===== src/rtl/ifetch.sv =====
// ifetch: instruction fetch stage of the rv32 pipeline.
//   Holds the PC and drives the imem word address. It captures the
//   combinational imem read data and offers {instr, pc} to decode
//   over a valid/ready handshake. It also supports stall, redirect/flush
//   from execute, and a sticky fault on a misaligned or out-of-range PC.
//
// Ports
//   i_clk, i_rst         clock; asynchronous active-high reset
//   i_enable             fetch permitted (0 = no new fetches)
//   o_imem_addr          imem word index = {2'b00, r_pc[31:2]}
//   i_imem_data          instruction returned combinationally by imem
//   o_valid/i_ready      decode handshake
//   o_instr, o_pc        captured instruction and its byte address
//   i_redirect(_pc)      taken branch/jump: flush and refetch at target
//   o_fault, o_fault_pc  sticky fault flag and the offending PC
//   o_fetch_count        number of completed decode handshakes (wraps)
//   o_state              current FSM state, for observation
//
// Handshake: a transfer happens on a rising edge where o_valid & i_ready.
// While o_valid & !i_ready, o_instr/o_pc/o_valid hold unchanged until the
// transfer or a redirect. A redirect drops whatever is held.
module ifetch #(
  parameter logic [31:0] RESET_PC   = 32'h0000_0000,
  parameter int          IMEM_DEPTH = 1024
) (
  input  logic        i_clk,
  input  logic        i_rst,
  input  logic        i_enable,
  output logic [31:0] o_imem_addr,
  input  logic [31:0] i_imem_data,
  output logic        o_valid,
  input  logic        i_ready,
  output logic [31:0] o_instr,
  output logic [31:0] o_pc,
  input  logic        i_redirect,
  input  logic [31:0] i_redirect_pc,
  output logic        o_fault,
  output logic [31:0] o_fault_pc,
  output logic [31:0] o_fetch_count,
  output logic [1:0]  o_state
);

  typedef enum logic [1:0] {
    S_IDLE  = 2'd0,
    S_RUN   = 2'd1,
    S_FAULT = 2'd2
  } state_t;

  localparam logic [31:0] DEPTH_W = 32'(IMEM_DEPTH);

  state_t      state, state_next;
  logic [31:0] r_pc;

  // Control decisions from the FSM process, consumed by the datapath.
  logic        do_load;
  logic        do_redir;
  logic        do_fault;
  logic        do_flush;
  logic        xfer;
  logic [31:0] fault_addr;

  function automatic logic pc_bad(input logic [31:0] pc);
    return (pc[1:0] != 2'b00) || ({2'b00, pc[31:2]} >= DEPTH_W);
  endfunction

  assign o_imem_addr = {2'b00, r_pc[31:2]};
  assign o_state     = state;
  assign xfer        = o_valid & i_ready;

  // State register
  always_ff @(posedge i_clk or posedge i_rst) begin
    if (i_rst) state <= S_IDLE;
    else       state <= state_next;
  end

  // Next state and control
  always_comb begin
    state_next = state;
    do_load    = 1'b0;
    do_redir   = 1'b0;
    do_fault   = 1'b0;
    do_flush   = 1'b0;
    fault_addr = r_pc;
    case (state)
      S_IDLE, S_RUN: begin
        if (i_redirect) begin
          // Redirect outranks everything except reset; the target is
          // checked here so a bad target faults without ever loading.
          if (pc_bad(i_redirect_pc)) begin
            do_fault   = 1'b1;
            fault_addr = i_redirect_pc;
            state_next = S_FAULT;
          end else begin
            do_redir   = 1'b1;
            state_next = i_enable ? S_RUN : S_IDLE;
          end
        end else if (state == S_IDLE) begin
          if (i_enable) state_next = S_RUN;
        end else if (!o_valid || i_ready) begin
          // Output slot is free (or frees this cycle).
          if (!i_enable) begin
            do_flush   = 1'b1;
            state_next = S_IDLE;
          end else if (pc_bad(r_pc)) begin
            do_fault   = 1'b1;
            fault_addr = r_pc;
            state_next = S_FAULT;
          end else begin
            do_load = 1'b1;
          end
        end
      end
      S_FAULT: state_next = S_FAULT;
      default: state_next = S_IDLE;
    endcase
  end

  // Datapath
  always_ff @(posedge i_clk or posedge i_rst) begin
    if (i_rst) begin
      r_pc          <= RESET_PC;
      o_valid       <= 1'b0;
      o_instr       <= 32'h0;
      o_pc          <= 32'h0;
      o_fault       <= 1'b0;
      o_fault_pc    <= 32'h0;
      o_fetch_count <= 32'h0;
    end else begin
      if (do_fault) begin
        o_fault    <= 1'b1;
        o_fault_pc <= fault_addr;
        o_valid    <= 1'b0;
      end else if (do_redir) begin
        r_pc    <= i_redirect_pc;
        o_valid <= 1'b0;
      end else if (do_load) begin
        o_instr <= i_imem_data;
        o_pc    <= r_pc;
        o_valid <= 1'b1;
        r_pc    <= r_pc + 32'd4;
      end else if (do_flush) begin
        o_valid <= 1'b0;
      end
      // A transfer coinciding with a redirect or fault still counts.
      if (xfer) o_fetch_count <= o_fetch_count + 32'd1;
    end
  end

endmodule

===== config.mk =====
export PLATFORM = asap7
export DESIGN_NAME = ifetch
export DESIGN_NICKNAME = d
export VERILOG_FILES = /design/src/rtl/ifetch.sv
export SDC_FILE = /design/constraint.sdc
export NUM_CORES = 1
export LEC_CHECK = 0
export BUFFER_PORTS_ARGS = -buffer_cell BUFx4_ASAP7_75t_R
export CORE_MARGIN = 1.2
export CORE_UTILIZATION = 59
export CORNER = TC
export DETAILED_ROUTE_END_ITERATION = 6
export GPL_TIMING_DRIVEN = 0
export PLACE_DENSITY = 0.88
export SYNTH_ARGS = -nofsm -noshare
export SYNTH_HDL_FRONTEND = slang
export SYNTH_SLANG_ARGS = --single-unit

===== constraint.sdc =====
# times in ps, capacitances in fF
create_clock -name i_clk -period 1335 [get_ports i_clk]
set_clock_uncertainty 5 [all_clocks]
set_input_delay 66.75 -clock i_clk [delete_from_list [all_inputs] [get_ports i_clk]]
set_output_delay 66.75 -clock i_clk [all_outputs]
set_load 0.5 [all_outputs]

==> impl_metrics.ini, run 1 <==
[pwr]
power_frac_comb = 0.276
peakVddDrop_v = 0.001103
p_clk_frac = 0.323
pwr-share-seq = 0.401
p_int_uw = 270.5
p_sw_uw = 120.9
swShare = 0.3088
cellPowerDensity_mw_per_mm2 = 2464
p_leak_nw = 138.5

[setup_path]
crit_path_end_kind = register
crit_arrival_ps = 406
cp_max_fo = 10
cp_data_required_time_ps = 1394
cp-start-kind = register
crit_type = reg -> reg

[die]
die_area_um2 = 274.0
initial_core_util = 0.6091
io_pins = 233
design.core.area_um2 = 194.1
rows = 51
die_h_um = 16.55
fp.dieW_um = 16.55

[routing]
wl_m3_um = 1413
wl_m4_um = 449
wl_um = 2957
antenna_left = 0
drt_drc_violations_left = 0
first_iter_violations = 298
vias = 9440
first_pass_iters = 4
wl_m2_um = 983
vias_per_cell = 7.029
wl_per_cell_um = 2.202

[clock_tree]
cts.clk_slew.worst_paths_ps = 19
htree_levels = 4
cts_resized = 0
postCtsHoldBufs = 1
cts_inserted_buffers = 17
cts_tree = built
cts.sinks = 160
postCtsSetupBuffers = 0
clockBufferDepth = 2
clock_latency_ps = 85
cts-root-buf = BUFx4

[global_routing]
grt-ovfl-total = 0
grt_pass1_wl_um = 4623
grt_pass1_vias = 8547
grt.total_usage = 0.1294
grt_max_degree = 58

[sta]
finalHoldViolCount = 0
fin_setup_tns_ps = 0
rsz0062_at_grt = false
fmax_mhz = 2884
finalCritPeriodShare = 0.2597
slew_viol_final = 0
slew_headroom = 0.6889
fin_crit_ps = 346.7
worst_pin_slew_ps = 99.56
setup_viol = 0

[status]
status = finished clean

[layout]
register_area_um2 = 60.65
n_fill_cell = 937
utilization = 0.8187
area_delta_synth_final_pct = 34.41
drive_above_1_share = 0.3674
diodes = 0
final_nets = 1297
multi_input_area_um2 = 45.23

[synthesis]
yosys_warnings = 1
syn_avg_cell_area_um2 = 0.1454
synthCells = 813
syn_area_um2 = 118.2
ys_ff_latch = 160
yosysSeqAreaShare = 0.5131
yosysUniqueCellTypes = 32

[run]
max-cap-violations = 0

[hold_path]
hp-class = in -> reg

[placement]
dp_hpwl_um = 2229
io_buffer_count = 227
gp_congestion = 0.6101
logic make-up (layout without fill, tap and decap cells):
group,Yosys count,after routing,synth area share
AO/OA/AOI/OAI,169,169,0.1690
XOR/XNOR,27,27,0.03688
buffers and inverters,233,499,0.1036
flip-flops,160,160,0.5131
other,2,164,0.0007400
AND/OR/NAND/NOR,222,222,0.1767
layout make-up:
cell class | count | area share
flip-flops and latches | 160 | 0.3817
multi-input cells | 418 | 0.2846
repair buffers | 234 | 0.1559
inverters | 167 | 0.04625
tie cells | 164 | 0.04515
plain buffers | 66 | 0.03111
clock buffers | 21 | 0.02533
well taps | 102 | 0.01872
clock inverters | 11 | 0.01119
per-stage QoR:
stage	std cells	hold WS, ps	worst slack (ps)	power, mW	cell area, um^2
4_1_cts	1340	2.015	989.6	0.3919	158.7
3_5_place_dp	1307	54.23	966.8	0.2672	152.8
3_3_place_gp	1304	53.70	690.5	0.2654	151.4
6_report	1343	4.023	988.3	0.3915	158.9
2_1_floorplan	975	51.40	828.3	0.2188	125.3
5_1_grt	1343	0.1149	977.6	0.4035	158.9
cell usage in the layout (no fill, tap or decap), types with 4 or more instances in the layout:
master and instances:
AND2x2 29, AND4x1 20, AO221x1 5, AO32x1 33, AOI21x1 33, AOI22x1 30
BUFx10 18, BUFx2 66, BUFx3 4, BUFx4 228, DFFASRHQNx1 160, INVx1 166
NAND2x1 43, NOR2x1 26, OA21x2 53, OAI21x1 9, OR2x2 9, OR3x1 49
OR4x1 22, OR5x1 12, TIEHIx1 160, TIELOx1 4, XNOR2x2 25
metal layers:
| layer | GRT usage | vias up | share of wire |
|---|---|---|---|
| M5 | 0.03404 | 8 | 0.037 |
| M6 | 0 | 2 | 0 |
| M3 | 0.2496 | 876 | 0.48 |
| M1 | - | 3348 | - |
| M4 | 0.05030 | 128 | 0.15 |
| M7 | 0 | - | 0 |
| M2 | 0.3037 | 5078 | 0.33 |
power by group through the flow:
stage | clock network (mW) | logic, mW | registers (mW)
after CTS | 0.127 | 0.108 | 0.157
after detailed placement | 0 | 0.107 | 0.160
after global placement | 0 | 0.105 | 0.161
final | 0.126 | 0.108 | 0.157
after global routing | 0.131 | 0.114 | 0.158
after floorplan | 0 | 0.0599 | 0.159
cell usage after synthesis, drive strengths merged:
library cell  count  share of area
OR4              25          0.022
NOR3              3         0.0041
OR2               9         0.0067
OR3              49          0.036
AND3              2         0.0015
TIEHI             1        0.00037
OA33              1         0.0012
AO22              1         0.0011
AND2             29          0.021
AOI22            30          0.037
INV             167          0.062
NAND2            43          0.032
AND5              2         0.0020
OAI21             9         0.0089
AND4             20          0.017
AO32             33          0.033
XNOR2            27          0.037
OA211             3         0.0030
OR5              12          0.012
AO21              1        0.00074
TIELO             1        0.00037
DFFASRHQN       160           0.51
AOI21            33          0.033
NOR2             26          0.019
OA21             53          0.046
NAND3             2         0.0027
AO221             5         0.0062
BUF              66          0.042
worst max-delay path, stage by stage (launching register included):
cell         delay [ps]
DFFASRHQNx1          80
AND4x1               47
NAND2x1              35
OR3x1                38
BUFx2                29
BUFx2                42
NAND2x1              20
OA21x2               24
path summary, 6_finish.rpt:
check / start / endpoint / slack, ps / cells after the start
max: r_pc[16] / o_instr[29] / 988 / 7
max in group asynchronous: i_rst / r_pc[14] / 1149 / 6
min reg2reg: o_pc[2] / o_pc[2] / 54 / 1
min: i_redirect_pc[28] / o_fault_pc[28] / 4 / 2
max reg2reg: r_pc[16] / o_instr[29] / 988 / 7
min in group asynchronous: i_rst / o_instr[1] / 6 / 3
flip-flops by register name, indices dropped and copies added (netlist names):
name           count
o_fault            1
o_pc              30
o_instr           32
o_fetch_count     32
o_fault_pc        32
r_pc              30
o_valid            1
o_state            2
Power figures use the tool's default switching activity.
==> run 2: changes to the inputs <==
--- a/config.mk
+++ b/config.mk
@@ -7,11 +7,11 @@
 export LEC_CHECK = 0
 export BUFFER_PORTS_ARGS = -buffer_cell BUFx4_ASAP7_75t_R
 export CORE_MARGIN = 1.2
-export CORE_UTILIZATION = 59
+export CORE_UTILIZATION = 55
 export CORNER = TC
 export DETAILED_ROUTE_END_ITERATION = 6
 export GPL_TIMING_DRIVEN = 0
-export PLACE_DENSITY = 0.88
+export PLACE_DENSITY = 0.83
 export SYNTH_ARGS = -nofsm -noshare
 export SYNTH_HDL_FRONTEND = slang
 export SYNTH_SLANG_ARGS = --single-unit
==> constraint.sdc (replaced) <==
# times in ps, capacitances in fF
create_clock -name i_clk -period 355 [get_ports i_clk]
set_clock_uncertainty 5 [all_clocks]
set_input_delay 17.75 -clock i_clk [delete_from_list [all_inputs] [get_ports i_clk]]
set_output_delay 17.75 -clock i_clk [all_outputs]
set_load 0.5 [all_outputs]
==> impl_metrics.ini, run 2 (synthesized netlist as in run 1, its figures left out) <==
[layout]
layout_common_cells = BUFx2 (270), BUFx4 (228), INVx1 (166)
mostFrequentLayoutCell = BUFx2
area_delta_synth_final_pct = 48.17
diodes = 0
final_nets = 1519
drive_above_1_share = 0.4634
reg_top3 = o_fault_pc: 32 flops, o_fetch_count: 32 flops, o_instr: 32 flops
utilization = 0.8396
n_fill_cell = 915
final_area_um2 = 175.2

[setup_path]
reg2regPathDepth = 7
crit_type = reg -> reg
reg2reg_from = r_pc[19]
cp_data_required_time_ps = 414
cp-startpoint = r_pc[19]
crit_path_end_kind = register
crit_arrival_ps = 409
cp-start-kind = register
worstSetupEndpoint = o_instr[16]
r2r-end = o_instr[16]
cp_max_fo = 10
rrSetupSlack_ps = 5

[status]
status = finished clean

[routing]
antenna_left = 0
vias_per_cell = 6.781
first_pass_iters = 4
wl_um = 3395
drt_drc_violations_left = 0
first_iter_violations = 243
vias = 10640
wl_per_cell_um = 2.164

[sta]
slew_viol_final = 0
rsz0062_at_grt = false
setup_viol = 0
slew_headroom = 0.4200
fmax_mhz = 2860
fin_setup_tns_ps = 0
fin_crit_ps = 349.7
worst_pin_slew_ps = 185.6
final.setup.worst_slack_ps = 5.326
finalHoldViolCount = 0
finalCritPeriodShare = 0.9850

[clock_tree]
cts.sinks = 160
clockBufferDepth = 2
cts_tree = built
cts-root-buf = BUFx4
clock_latency_ps = 85
cts_inserted_buffers = 17
htree_levels = 4
cts.clk_slew.worst_paths_ps = 19

[die]
design.core.area_um2 = 208.6
io_pins = 233
die_h_um = 17.06
initial_core_util = 0.5666
rows = 53
die_area_um2 = 291.0
fp.dieW_um = 17.06

[placement]
dp_hpwl_um = 2170
gp_congestion = 0.6064
place_area_um2 = 152.5
pre_cts_ws_ps = 13.60
io_buffer_count = 227

[hold_path]
hp-class = in -> reg

[global_routing]
grt_max_degree = 73
grt.total_usage = 0.1402
grt-ovfl-total = 0
grt_pass1_wl_um = 5221
grt_pass1_vias = 9814

[pwr]
p_leak_nw = 155.6
cellPowerDensity_mw_per_mm2 = 8908
p_total_mw = 1.560
peakVddDrop_v = 0.004674

[run]
max-cap-violations = 0
[run 2: per-stage QoR]
stage | std cells | hold slack [ps]
final | 1569 | 4.008
after global routing | 1569 | 1.722
after CTS | 1551 | 0.2528
after detailed placement | 1310 | 35.93
after global placement | 1308 | 44.95
after floorplan | 975 | 19.38
[run 2: worst min-delay path by stage]
stage,slack [ps],end,start,cells after the start
2_1_floorplan,19,o_fault_pc[10],i_redirect_pc[10],1
3_3_place_gp,45,o_fault_pc[19],i_redirect_pc[19],2
3_5_place_dp,36,o_instr[8],i_rst,2
4_1_cts,0.3,o_state[0],i_redirect,5
5_1_grt,2,o_state[0],i_redirect,5
6_report,4,o_state[0],i_redirect,5
[run 2: repair_timing]
| action | 4_1_cts | 5_1_grt |
|---|---|---|
| setup buffers | 0 | 18 |
| resized for setup | 0 | 0 |
| endpoints found under the hold margin | 205 | 0 |
| hold buffers | 209 | 0 |
| setup endpoints to repair | 0 | 36 |
[run 2: area by class of cell]
type                    instances  area (um^2)  share of cell area
clock inverters                14        2.289             0.01307
tie cells                     164        7.173             0.04095
multi-input cells             418        45.23              0.2582
inverters                     167        7.363             0.04203
plain buffers                  66        4.943             0.02822
flip-flops and latches        160        60.65              0.3463
repair buffers                456        40.85              0.2332
clock buffers                  18        3.572             0.02039
well taps                     106        3.091             0.01765
[run 2: power by group]
group	leakage, nW	internal [mW]	switching (mW)
Clock	7.16	0.233	0.236
Sequential	29.0	0.531	0.0592
Combinational	119	0.302	0.199
[run 2: worst max-delay path, cell delays in order, from the launching register on]
cell and delay, ps:
DFFASRHQNx1 81, AND4x1 44, NAND2x1 33, OR3x1 38, BUFx2 29, BUFx2 44, NAND2x1 23, OA21x2 26
[run 2: routing by layer]
| metal | track usage | vias up | wire length, um |
|---|---|---|---|
| M2 | 0.3100 | 5652 | 1025 |
| M3 | 0.2989 | 1077 | 1719 |
| M5 | 0.02309 | 0 | 93 |
| M1 | - | 3792 | - |
| M6 | 0 | 0 | 0 |
| M4 | 0.05132 | 119 | 555 |
| M7 | 0 | - | 0 |
==> run 3: changes to the inputs <==
--- a/config.mk
+++ b/config.mk
@@ -10,7 +10,8 @@
 export CORE_UTILIZATION = 55
 export CORNER = TC
 export DETAILED_ROUTE_END_ITERATION = 6
-export GPL_TIMING_DRIVEN = 0
+export GPL_TIMING_DRIVEN = 1
+export MAX_ROUTING_LAYER = M5
 export PLACE_DENSITY = 0.83
 export SYNTH_ARGS = -nofsm -noshare
 export SYNTH_HDL_FRONTEND = slang
==> impl_metrics.ini, run 3 (synthesized netlist as in run 1, its figures left out) <==
[clock_tree]
cts_tree = built
clock_latency_ps = 87
cts_resized = 0
cts-root-buf = BUFx4
cts.sinks = 160
cts.clk_slew.worst_paths_ps = 19
cts_inserted_buffers = 17
clockBufferDepth = 2
htree_levels = 4

[setup_path]
r2r-end = o_instr[7]
cp_data_required_time_ps = 414
critPathBufInv = 2
reg2reg_from = o_state[1]
reg2regPathDepth = 7
crit_path_end_kind = register
cp-start-kind = register
cp_max_fo = 26
rrSetupSlack_ps = 6
max_stage_delay_ps = 75
crit_cells = 7
crit_chain = OAI21x1, OR4x1, OR3x1, BUFx6f, NAND2x1, OA21x2, BUFx2
crit_arrival_ps = 409
cp_slowest_cell = DFFASRHQNx1
crit_type = reg -> reg
crit_family = simple AND/OR/NAND/NOR gates

[run]
max-cap-violations = 0

[sta]
slew_headroom = 0.4687
finalHoldViolCount = 0
finalCritPeriodShare = 0.9845
fin_crit_ps = 349.5
slew_viol_final = 0
fin_setup_tns_ps = 0
fmax_mhz = 2861
setup_viol = 0
hold_slack_ps = 4.503
worst_pin_slew_ps = 170.0

[layout]
area_delta_synth_final_pct = 46.13
final_nets = 1483
diodes = 0
drive_above_1_share = 0.4499
reg_top3 = o_fault_pc: 32 flops, o_fetch_count: 32 flops, o_instr: 32 flops
n_fill_cell = 864
mostFrequentLayoutCell = BUFx4
layout_common_cells = BUFx4 (229), BUFx2 (210), INVx1 (166)

[placement]
dp_hpwl_um = 2209
gp_congestion = 0.6478
io_buffer_count = 228

[routing]
first_iter_violations = 230
drt_drc_violations_left = 0
vias = 10483
wl_um = 3273
first_pass_iters = 4
antenna_left = 0
wl_per_cell_um = 2.135
vias_per_cell = 6.838

[global_routing]
grt.total_usage = 0.1782
grt-ovfl-total = 0
grt_max_degree = 56
grt_pass1_wl_um = 5057
grt_pass1_vias = 9657

[hold_path]
hp-start = i_redirect_pc[30]
hold_depth = 5
hp-class = in -> reg
whs_endpoint = o_fault_pc[30]

[status]
status = finished clean

[die]
rows = 53
io_pins = 233
die_h_um = 17.06
initial_core_util = 0.5666
design.core.area_um2 = 208.6
fp.dieW_um = 17.06
die_area_um2 = 291.0

[pwr]
peakVddDrop_v = 0.004097
p_leak_nw = 153.5
cellPowerDensity_mw_per_mm2 = 9051
[run 3: metrics by stage]
stage,instances,power (mW),instance area [um^2],utilization,setup slack [ps]
finish,1533,1.563,172.7,0.8280,5.509
global route,1533,1.609,172.7,0.8280,-0.7450
global placement,1288,1.000,151.1,0.7242,32.19
floorplan,975,0.8204,125.3,-,32.24
CTS,1529,1.549,172.4,0.8263,8.761
detailed placement,1288,1.006,151.1,0.7242,23.85
[run 3: worst reg2reg max path, delay by kind of cell, from the launching register on]
family	cells	stage delay, ps
buffers and inverters	2	56
AO/OA/AOI/OAI	2	41
AND/OR/NAND/NOR	3	153
flip-flops	1	75
[run 3: layout make-up]
type,count,area (um^2),share of cell area
clock buffers,18,3.543,0.02051
well taps,106,3.091,0.01789
inverters,167,7.348,0.04254
repair buffers,486,43.19,0.2500
flip-flops and latches,160,60.65,0.3511
clock inverters,14,2.522,0.01460
tie cells,164,7.173,0.04153
multi-input cells,418,45.23,0.2618
[run 3: report_power, final]
part / total, mW / internal (mW) / switching [mW]
registers: 0.586 / 0.531 / 0.0548
clock network: 0.470 / 0.231 / 0.239
logic: 0.508 / 0.304 / 0.204
total: 1.56 / 1.07 / 0.497
[run 3: worst max path at each step]
stage                      startpoint                end  slack (ps)
floorplan            o_fetch_count[8]  o_fetch_count[28]          32
global placement    o_fetch_count[10]  o_fetch_count[28]          32
detailed placement  o_fetch_count[10]  o_fetch_count[24]          24
CTS                        o_state[1]        o_instr[27]           9
global route                  o_valid         o_instr[7]        -0.7
finish                     o_state[1]         o_instr[7]           6
[run 3: repair_timing]
action                     CTS  global route
setup endpoints to repair    0            32
hold buffers               209             1
setup buffers                0             3
hold endpoints to repair   142             1
[run 3: metal layers]
metal / GRT usage / routed length [um] / vias up
M1: - / - / 3720
M2: 0.3038 / 1010 / 5621
M3: 0.2858 / 1642 / 999
M4: 0.04831 / 508 / 143
M5: 0.02989 / 113 / 0
M6: - / 0 / 0
M7: - / 0 / -
